===== src/rtl/lsu_arb.sv =====
// lsu_arb: round-robin arbiter sharing one LSU port between the core (m0)
// and a debug/DMA loader (m1), with bounded burst lock and access checks.
module lsu_arb #(
    parameter int unsigned MAX_LOCK = 16,
    parameter int unsigned ADDR_W   = 12
) (
    input  logic              clk_i,
    input  logic              rst_i,

    input  logic              m0_req,
    input  logic              m0_we,
    input  logic [ADDR_W-1:0] m0_addr,
    input  logic [3:0]        m0_be,
    input  logic [31:0]       m0_wdata,
    input  logic              m0_lock,
    output logic              m0_gnt,
    output logic              m0_rvalid,
    output logic [31:0]       m0_rdata,
    output logic              m0_err,

    input  logic              m1_req,
    input  logic              m1_we,
    input  logic [ADDR_W-1:0] m1_addr,
    input  logic [3:0]        m1_be,
    input  logic [31:0]       m1_wdata,
    input  logic              m1_lock,
    output logic              m1_gnt,
    output logic              m1_rvalid,
    output logic [31:0]       m1_rdata,
    output logic              m1_err,

    output logic              lsu_st_en,
    output logic [ADDR_W-1:0] lsu_addr,
    output logic [3:0]        lsu_byte_en,
    output logic [31:0]       lsu_st_data,
    input  logic [31:0]       lsu_ld_data
);

    localparam int unsigned CNT_W = $clog2(MAX_LOCK + 1);

    localparam logic [ADDR_W-1:0] IN_BASE  = ADDR_W'(32'h900);
    localparam logic [ADDR_W-1:0] MAP_TOP  = ADDR_W'(32'hA00);
    localparam logic [CNT_W-1:0]  LOCK_MAX = CNT_W'(MAX_LOCK - 1);

    typedef enum logic [1:0] {
        OWN_NONE,
        OWN_M0,
        OWN_M1
    } owner_e;

    owner_e           owner_q;
    owner_e           owner_d;
    logic [CNT_W-1:0] cnt_q;
    logic [CNT_W-1:0] cnt_d;
    logic [CNT_W-1:0] run;
    logic             rr_q;
    logic             rr_d;

    logic             legal0;
    logic             legal1;
    logic             any_gnt;
    logic             sel;
    logic             sel_lock;
    owner_e           sel_own;

    logic             rv0_q;
    logic             rv1_q;
    logic             err0_q;
    logic             err1_q;
    logic [31:0]      rd0_q;
    logic [31:0]      rd1_q;

    // Unmapped space rejects everything; the switch-input window rejects stores.
    function automatic logic is_legal(
        input logic              we,
        input logic [ADDR_W-1:0] a
    );
        logic unmapped;
        logic in_region;
        unmapped  = (a >= MAP_TOP);
        in_region = (a >= IN_BASE) && (a < MAP_TOP);
        return !unmapped && !(we && in_region);
    endfunction

    assign legal0 = is_legal(m0_we, m0_addr);
    assign legal1 = is_legal(m1_we, m1_addr);

    // Lock owner first, then a lone requester, then rr_q breaks a tie.
    always_comb begin
        m0_gnt = 1'b0;
        m1_gnt = 1'b0;
        if (!rst_i) begin
            if (owner_q == OWN_M0 && m0_req) begin
                m0_gnt = 1'b1;
            end else if (owner_q == OWN_M1 && m1_req) begin
                m1_gnt = 1'b1;
            end else if (m0_req && m1_req) begin
                m0_gnt = !rr_q;
                m1_gnt = rr_q;
            end else begin
                m0_gnt = m0_req;
                m1_gnt = m1_req;
            end
        end
    end

    always_comb begin
        lsu_st_en   = 1'b0;
        lsu_addr    = '0;
        lsu_byte_en = '0;
        lsu_st_data = '0;
        if (m0_gnt) begin
            lsu_st_en   = m0_we && legal0;
            lsu_addr    = m0_addr;
            lsu_byte_en = m0_be;
            lsu_st_data = m0_wdata;
        end else if (m1_gnt) begin
            lsu_st_en   = m1_we && legal1;
            lsu_addr    = m1_addr;
            lsu_byte_en = m1_be;
            lsu_st_data = m1_wdata;
        end
    end

    assign any_gnt  = m0_gnt || m1_gnt;
    assign sel      = m1_gnt;
    assign sel_lock = sel ? m1_lock : m0_lock;
    assign sel_own  = sel ? OWN_M1 : OWN_M0;
    assign run      = (owner_q == sel_own) ? cnt_q : '0;

    // A lock survives only while its owner keeps being granted with lock set.
    always_comb begin
        owner_d = OWN_NONE;
        cnt_d   = '0;
        rr_d    = rr_q;
        if (any_gnt) begin
            rr_d = !sel;
            if (sel_lock && run != LOCK_MAX) begin
                owner_d = sel_own;
                cnt_d   = run + 1'b1;
            end
        end
    end

    always_ff @(posedge clk_i) begin
        if (rst_i) begin
            owner_q <= OWN_NONE;
            cnt_q   <= '0;
            rr_q    <= 1'b0;
            rv0_q   <= 1'b0;
            rv1_q   <= 1'b0;
            err0_q  <= 1'b0;
            err1_q  <= 1'b0;
            rd0_q   <= '0;
            rd1_q   <= '0;
        end else begin
            owner_q <= owner_d;
            cnt_q   <= cnt_d;
            rr_q    <= rr_d;
            rv0_q   <= m0_gnt;
            rv1_q   <= m1_gnt;
            err0_q  <= m0_gnt && !legal0;
            err1_q  <= m1_gnt && !legal1;
            rd0_q   <= (m0_gnt && legal0 && !m0_we) ? lsu_ld_data : '0;
            rd1_q   <= (m1_gnt && legal1 && !m1_we) ? lsu_ld_data : '0;
        end
    end

    // Responses are suppressed while reset is held so a pending one is dropped.
    assign m0_rvalid = rv0_q && !rst_i;
    assign m1_rvalid = rv1_q && !rst_i;
    assign m0_err    = err0_q && !rst_i;
    assign m1_err    = err1_q && !rst_i;
    assign m0_rdata  = rst_i ? '0 : rd0_q;
    assign m1_rdata  = rst_i ? '0 : rd1_q;

endmodule


===== config.mk =====
export PLATFORM = asap7
export DESIGN_NAME = lsu_arb
export DESIGN_NICKNAME = d
export VERILOG_FILES = /design/src/rtl/lsu_arb.sv
export SDC_FILE = /design/constraint.sdc
export NUM_CORES = 1
export LEC_CHECK = 0
export BUFFER_PORTS_ARGS = -buffer_cell BUFx2_ASAP7_75t_R
export CORE_ASPECT_RATIO = 1.1
export CORE_MARGIN = 1
export CORE_UTILIZATION = 47
export CORNER = BC
export DETAILED_ROUTE_END_ITERATION = 16
export PLACE_DENSITY = 0.85
export SLEW_MARGIN = 30
export SYNTH_ARGS = -nofsm -noshare
export SYNTH_HDL_FRONTEND = slang
export SYNTH_SLANG_ARGS = --single-unit

===== constraint.sdc =====
# times in ps, capacitances in fF
create_clock -name clk_i -period 370 [get_ports clk_i]
set_input_delay 37 -clock clk_i [delete_from_list [all_inputs] [get_ports clk_i]]
set_output_delay 37 -clock clk_i [all_outputs]
set_load 2 [all_outputs]

==> results of run 1 <==
==> sequential cells by signal, summed over array words and instances (netlist names) <==
register,cells
rv1_q,1
err1_q,1
rd0_q,32
rd1_q,32
rv0_q,1
cnt_q,5
err0_q,1
rr_q,1
owner_q,2
==> layout by cell type, fill, tap and decap left out, types with 3 or more instances in the layout <==
cell,netlist,final
BUFx2,14,296
DFFHQNx1,76,76
NOR2x1,73,73
AND2x2,68,68
AO22x1,39,39
AO22x2,9,9
OA211x2,8,8
OA21x2,4,4
NAND2x1,4,4
INVx1,3,3
INVx3,1,3
INVx5,1,3
AO21x1,3,3
==> critical path: cells and delay by family (launching register included) <==
kind,cells,cell delay [ps]
buffers and inverters,1,17
flip-flops,1,48
adder cells (fa/ha/maj),1,35
AO/OA/AOI/OAI,2,101
==> final cells by class <==
| type | count | area, sq um |
|---|---|---|
| inverter | 6 | 0.365 |
| fill | 476 | 27.8 |
| tap | 76 | 2.22 |
| timing repair buffer | 289 | 21.1 |
| sequential | 76 | 22.2 |
| clock inverter | 4 | 0.350 |
| clock buffer | 12 | 1.24 |
| multi-input combinational | 225 | 22.9 |
==> logic make-up (layout without fill, tap and decap cells) <==
| logic type | count (synthesis) | count (layout) | synth area share |
|---|---|---|---|
| AND/OR/NAND/NOR | 150 | 150 | 0.275 |
| adder cells (fa/ha/maj) | 1 | 1 | 0.00306 |
| AO/OA/AOI/OAI | 72 | 72 | 0.195 |
| flip-flops | 76 | 76 | 0.465 |
| XOR/XNOR | 2 | 2 | 0.00673 |
| buffers and inverters | 30 | 311 | 0.0548 |
==> layer usage <==
| layer | vias to the layer above | wire, um | share of wire |
|---|---|---|---|
| M1 | 1659 | - | - |
| M2 | 2043 | 380 | 0.30 |
| M3 | 354 | 552 | 0.43 |
| M4 | 102 | 253 | 0.20 |
| M5 | 0 | 94 | 0.073 |
| M6 | 0 | 0 | 0 |
| M7 | - | 0 | 0 |
==> worst paths after layout <==
check | start | to | depth (start not counted)
max | owner_q[1] | lsu_st_en | 4
min | m1_addr[11] | err1_q | 3
max reg2reg | owner_q[1] | err0_q | 3
min reg2reg | rr_q | rr_q | 2
==> stage by stage <==
stage,instance area (sq um),hold WS [ps],std cells,util,power (uW)
final,70.3,6.09,688,0.717,635
after CTS,69.1,0.165,672,0.705,634
after floorplan,47.6,36.5,331,-,392
after global routing,70.3,2.92,688,0.717,654
after detailed placement,66.3,51.8,639,0.676,445
after global placement,66.3,52.1,639,0.676,444
==> power by group through the flow <==
| stage | Combinational, uW | Sequential (uW) | Clock (uW) |
|---|---|---|---|
| 5_1_grt | 127 | 320 | 207 |
| 6_report | 121 | 320 | 194 |
| 3_5_place_dp | 113 | 332 | 0 |
| 4_1_cts | 118 | 320 | 197 |
| 3_3_place_gp | 112 | 332 | 0 |
| 2_1_floorplan | 60.5 | 332 | 0 |
==> reports/qor.txt, run 1 <==
Status -> completed
Hold-fix buffers, CTS -> 17
Syn_nets -> 467
Pre-antenna DRT Iters -> 4
DRC violations left -> 0
Crit path cell chain -> MAJx3 -> OA21x2 -> AO33x2 -> BUFx2
Routed Antenna Nets -> 0
Unique masters post-synth -> 29
Number of buffers created by CTS -> 9
Vias in the first global route -> 4143
Register bit total from synthesis -> 76
Clk slew on worst S/H paths -> 28 ps
Yosys top cell by area -> DFFHQNx1
# rows -> 38
Layout Nets -> 743
Die Area -> 146 sq um
Yosys warns -> 1
Final Slew Violations -> 0
Final hold vios -> 0
Setup-failing EPs final -> 0
Root buf cell -> BUFx2
Die Height -> 12.6 um
CORE AREA -> 98.1 sq um
Critical path type -> flip-flop to output pin
Post-synthesis sequential area ratio -> 0.465
Worst slew pin tran -> 137 ps
Area grow syn2layout -> 47.6%
Global-route wire length before repair -> 1930 um
Cells after synthesis -> 331
WL/cell -> 1.86 um
Max-slew headroom -> 0.573
Largest net degree at the start of global routing -> 52
TNS Setup -> 0 ps
RD Place Congestion -> 0.609
Cell area after synthesis -> 47.6 sq um
Clock sinks -> 76
Comb power frac -> 0.191
Internal Power -> 466 uW
GRT M3 Usage -> 0.188
Number of max-cap violations -> 0
Initial DRC count -> 126
Total routed wirelength -> 1280 um
Max Clock Skew -> 3.66 ps
Worst-Skew Late Latency -> 47 ps
Worst Hold Class -> primary input to flip-flop
Max Freq -> 3330 MHz
Period utilization -> 0.811
Power share of the clock group -> 0.306
Chip Width -> 11.6 um
Maximum vdd drop -> 3.79 mV
CTS tree -> done
Crit-path slowest cell -> AO33x2
Reg-to-reg slack, setup -> 185 ps
Critical Path RT -> 333 ps
Max Root-Sink Buffers -> 2
Post-synth top area share -> 0.465
Tmin final -> 300 ps
Share of layout cells above drive strength 1 -> 0.662
Busiest layer in global routing -> M3
Grt M2 use -> 0.181
Setup slack after layout -> 70.0 ps
Flop pwr share -> 0.503
Switching Share -> 0.266
Port buffer count -> 254
Top-Level Pins -> 255
Largest stage delay on the critical path -> 52 ps
Pwr/cell area -> 9040 nW/um^2
Asr flop ratio synth -> 0
M4 Use GR -> 0.0928
Post-CTS Setup Inserts -> 0
Via Count -> 4158
Synth area leaders -> DFFHQNx1 47%, NOR2x1 13%, AND2x2 12%, AO22x1 11%, AO22x2 2.8%
RSZ-0062 raised after global routing -> no
Vias per cell -> 6.04
Syn_area_per_cell -> 0.144 sq um
Most frequent cell after synthesis -> DFFHQNx1
CP endpoint kind -> output pin
CP Max Fanout -> 51
H-tree levels -> 3
Grt ovf -> 0
CP arrival -> 263 ps
Setup WS pre-CTS -> 88.4 ps
Diode count -> 0
Psw -> 169 uW
Ys flop type -> DFFHQNx1
Hpwl dp -> 1030 um
Lkg Pwr -> 0.0417 uW
GRT Util Overall -> 0.104
Crit start category -> flip-flop
Initial core utilization -> 0.486
Resize count post-CTS -> 0
List of most frequent post-synthesis cells -> 76 x DFFHQNx1, 73 x NOR2x1, 68 x AND2x2, 39 x AO22x1, 14 x BUFx2
Power figures use the tool's default switching activity.
==> run 2, diff against run 1 <==
CORE_UTILIZATION = 39   (was 47)
PLACE_DENSITY = 0.76   (was 0.85)
clock period = 263 ps   (was 370 ps; I/O delays follow)
==> run 2 against run 1 <==
Core utilization shrank 11 points; sequential share of layout area decreased by 0.87 points; total power rose by 57%; clock skew decreased by 0.29 ps; first-iteration DRC count is 56% lower; clock power increased by 92%; sequential power increased by 41%; clock-buffer cell count unchanged; routed wire length grew 3.4%; flip-flop and latch count did not move; die area up 17%; critical endpoint unchanged; highest routed layer unchanged.
==> reports/qor.txt, run 2 (synthesis results as in run 1) <==
Critical Path RT -> 237 ps
Final hold vios -> 0
Max Freq -> 3890 MHz
Worst slew pin tran -> 144 ps
Maximum vdd drop -> 8.26 mV
Top-Level Pins -> 255
Highest-count cells in the layout ignoring fill and taps -> 293 x BUFx2, 76 x DFFHQNx1, 73 x NOR2x1
Total routed wirelength -> 1330 um
Grt ovf -> 0
Lkg Pwr -> 0.0432 uW
Footprint of the multi-input gates -> 23.0 sq um
Max-slew headroom -> 0.549
RD Place Congestion -> 0.646
Die Height -> 13.6 um
Critical path type -> flip-flop to output pin
Power share of the clock group -> 0.373
Max Clock Skew -> 3.37 ps
Setup-failing EPs final -> 0
Comb power frac -> 0.176
Area grow syn2layout -> 51.8%
Initial core utilization -> 0.401
Crit start category -> flip-flop
Routed Antenna Nets -> 0
Chip Width -> 12.5 um
TNS Setup -> 0 ps
M3 wire len -> 554 um
Layout Nets -> 752
Max Root-Sink Buffers -> 2
CORE AREA -> 119 sq um
Switching Share -> 0.253
Pwr/cell area -> 13800 nW/um^2
Worst Reg-to-Reg Cells -> 4
Port buffer count -> 254
Global-route wire length before repair -> 2000 um
Vias in the first global route -> 4208
Via Count -> 4141
Fillers -> 580
CTS tree -> done
Share of layout cells above drive strength 1 -> 0.667
CP Max Fanout -> 51
Flip-flop and latch area -> 22.2 sq um
Worst-Skew Late Latency -> 48 ps
Wire length on M2 -> 406 um
Psw -> 252 uW
CP endpoint kind -> output pin
Clock sinks -> 76
RSZ-0062 raised after global routing -> no
Flop pwr share -> 0.451
Clk slew on worst S/H paths -> 20 ps
# rows -> 42
H-tree levels -> 3
Tmin final -> 257 ps
Diode count -> 0
Top flop regs -> rd0_q x32, rd1_q x32, cnt_q x5
DRC violations left -> 0
Worst Hold Class -> primary input to flip-flop
Fin area -> 72.3 sq um
Pre-antenna DRT Iters -> 4
Vias per cell -> 5.87
Number of max-cap violations -> 0
Placed Area -> 66.7 sq um
Hold path depth -> 3
Root buf cell -> BUFx4
Internal Power -> 745 uW
Commonest non-fill, non-tap cell in the layout -> BUFx2
Die Area -> 170 sq um
WL/cell -> 1.88 um
Period utilization -> 0.976
Number of buffers created by CTS -> 9
GRT Util Overall -> 0.0943
CP arrival -> 231 ps
Hpwl dp -> 1070 um
Initial DRC count -> 56
Final Slew Violations -> 0
M4 wire len -> 279 um
Status -> completed
Largest net degree at the start of global routing -> 70
-- run 2: cell type report --
| type | count | share of cell area |
|---|---|---|
| flip-flops and latches | 76 | 0.307 |
| clock inverters | 4 | 0.00827 |
| repair buffers | 297 | 0.302 |
| multi-input cells | 226 | 0.318 |
| clock buffers | 12 | 0.0264 |
| inverters | 6 | 0.00524 |
| well taps | 84 | 0.0339 |
-- run 2: worst paths after layout --
kind	startpoint	endpoint	slack, ps
worst max-delay path	owner_q[0]	lsu_st_en	6
worst min register to register	rr_q	rr_q	54
worst max register to register	owner_q[0]	rd0_q[23]	86
worst min-delay path	lsu_ld_data[5]	rd0_q[5]	2
-- run 2: worst max-delay path, stage by stage, from the launching register on --
cell and delay [ps]:
DFFHQNx1 42, INVx3 10, MAJx3 29, AO21x2 27, INVx6 17, AO33x2 35, BUFx2 16
-- run 2: per-stage QoR --
step                      setup WS [ps]  total power (uW)  cells   util  hold WS [ps]
after floorplan                    91.3               552    331      -          25.8
after global placement             54.2               627    648  0.562          42.3
after detailed placement           51.0               628    648  0.562          42.4
after CTS                          5.51              1000    700  0.605         0.559
after global routing              0.405              1020    705  0.608         0.130
final                              6.20               997    705  0.608          2.00
-- run 2: power by group through the flow --
stage / combinational (uW) / sequential, uW / clock, uW
detailed placement: 161 / 467 / 0
global route: 183 / 450 / 389
global placement: 160 / 467 / 0
CTS: 174 / 450 / 375
floorplan: 85.1 / 467 / 0
finish: 175 / 450 / 372
-- run 2: timing repair --
| action | in CTS | in global routing |
|---|---|---|
| gates cloned | 1 | 0 |
| endpoints found under the hold margin | 67 | 5 |
| setup endpoints to repair | 20 | 1 |
| pin swaps | 0 | 1 |
| resized for setup | 0 | 1 |
| hold buffers | 35 | 4 |
| setup buffers | 0 | 1 |
-- run 2: per-layer routing --
layer  track usage  vias to the layer above  part of all wire
M4          0.0946                       98              0.21
M2           0.167                     2011              0.31
M6               0                        0                 0
M5          0.0421                        0             0.064
M7               0                        -                 0
M1               -                     1679                 -
M3           0.167                      353              0.42
==> run 3, diff against run 2 <==
RECOVER_POWER = 100   (was unset)
==> run 3 against run 2 <==
Combinational power about the same; die area unchanged; global-route usage unchanged; register-to-register slack got worse by 4 ps; routed wire length unchanged; maximum frequency about the same; core utilization decreased by 0.061 points; critical endpoint unchanged.
==> reports/qor.txt, run 3 (synthesis results as in run 1) <==
Largest stage delay on the critical path -> 42 ps
Die Area -> 170 sq um
Grt ovf -> 0
Final Slew Violations -> 0
Root buf cell -> BUFx4
Vias in the first global route -> 4208
Number of max-cap violations -> 0
Chip Width -> 12.5 um
Pre-antenna DRT Iters -> 4
Worst hold margin -> 2.00 ps
Worst-Skew Late Latency -> 48 ps
Initial DRC count -> 56
Worst path top cell family by delay -> compound AO/OA/AOI/OAI gates
RSZ-0062 raised after global routing -> no
Area grow syn2layout -> 51.6%
R2r endpoint -> rd1_q[20]
Crit path buffers/inverters -> 3
CP endpoint kind -> output pin
Layout Nets -> 752
Port buffer count -> 254
Global-route wire length before repair -> 2000 um
Share of layout cells above drive strength 1 -> 0.667
Clk slew on worst S/H paths -> 20 ps
Crit path cell chain -> INVx3 -> MAJx3 -> AO21x2 -> INVx6 -> AO33x2 -> BUFx2
CP Max Fanout -> 51
RD Place Congestion -> 0.646
Lkg Pwr -> 0.0431 uW
WL/cell -> 1.88 um
Maximum vdd drop -> 8.27 mV
Commonest non-fill, non-tap cell in the layout -> BUFx2
Clock sinks -> 76
CP Depth -> 6
Number of buffers created by CTS -> 9
Routed Antenna Nets -> 0
Hpwl dp -> 1070 um
Fin area -> 72.2 sq um
Critical path type -> flip-flop to output pin
Status -> completed
Initial core utilization -> 0.401
Crit-path slowest cell -> DFFHQNx1
Total chip power -> 997 uW
Largest net degree at the start of global routing -> 70
Setup crit start -> owner_q[0]
CTS tree -> done
Via Count -> 4141
Diode count -> 0
H-tree levels -> 3
Tmin final -> 257 ps
Setup-failing EPs final -> 0
Reg-to-reg slack, setup -> 82 ps
Critical Path RT -> 237 ps
Placed Area -> 66.7 sq um
CP arrival -> 231 ps
Top flop regs -> rd0_q x32, rd1_q x32, cnt_q x5
Worst Reg-to-Reg Cells -> 5
Die Height -> 13.6 um
Worst R2R Start -> owner_q[0]
Highest-count cells in the layout ignoring fill and taps -> 294 x BUFx2, 76 x DFFHQNx1, 73 x NOR2x1
Period utilization -> 0.976
DRC violations left -> 0
Max-slew headroom -> 0.320
Top-Level Pins -> 255
Vias per cell -> 5.87
Placed Cells -> 648
CORE AREA -> 119 sq um
Worst slew pin tran -> 218 ps
Worst Hold Class -> primary input to flip-flop
Final Non-Filler Cells -> 705
GRT Util Overall -> 0.0943
Pwr/cell area -> 13800 nW/um^2
Crit start category -> flip-flop
Final hold vios -> 0
# rows -> 42
TNS Setup -> 0 ps
Max Root-Sink Buffers -> 2
Total routed wirelength -> 1330 um
Critical path endpoint -> lsu_st_en
Max Clock Skew -> 3.37 ps
Max Freq -> 3890 MHz
run 3: changes by cell type in the layout (fill, tap and decap cells not counted):
cell and delta:
BUFx2 +1, BUFx6f -1
run 3: worst min-delay path: cells and delay by family:
kind | cells | cell delay [ps]
buffers and inverters | 2 | 23
AND/OR/NAND/NOR | 1 | 14
run 3: what timing repair did:
action,4_1_cts,5_1_grt
gates resized for setup,0,1
setup buffers,0,1
endpoints found under the hold margin,67,5
cloned,1,0
hold buffers,35,4
pin swaps,0,1
endpoints found under the setup margin,20,1
run 3: worst min-delay path by stage:
stage / start / to / slack (ps) / cells past startpoint
2_1_floorplan: m0_addr[11] / err0_q / 26 / 1
3_3_place_gp: lsu_ld_data[26] / rd1_q[26] / 42 / 2
3_5_place_dp: lsu_ld_data[28] / rd0_q[28] / 42 / 2
4_1_cts: m1_lock / owner_q[1] / 0.6 / 2
5_1_grt: lsu_ld_data[5] / rd0_q[5] / 0.1 / 3
6_report: lsu_ld_data[5] / rd0_q[5] / 2 / 3
run 3: final cells by class:
cell class                      count  area, sq um
Clock buffer                       12         1.91
Clock inverter                      4        0.598
Fill cell                         581         46.6
Timing Repair Buffer              297         21.8
Multi-Input combinational cell    226         23.0
Inverter                            6        0.379
Tap cell                           84         2.45
Sequential cell                    76         22.2
run 3: through the flow:
| stage | utilization | setup WS, ps |
|---|---|---|
| final | 0.608 | 6.20 |
| after global routing | 0.608 | 0.405 |
| after CTS | 0.605 | 5.51 |
| after detailed placement | 0.562 | 51.0 |
| after global placement | 0.562 | 54.2 |
| after floorplan | - | 91.3 |
run 3: metal layers:
layer  wire length [um]  GRT usage  vias up
M1                    -          -     1679
M2                  406      0.167     2011
M3                  554      0.167      353
M4                  279     0.0946       98
M5                   85     0.0421        0
M6                    0          0        0
M7                    0          0        -
run 3: report_power, final:
group	internal, uW	switching (uW)	leakage, uW
clock	203	169	0.00199
sequential	445	4.82	0.0125
combinational	96.5	78.4	0.0286
total	745	252	0.0431
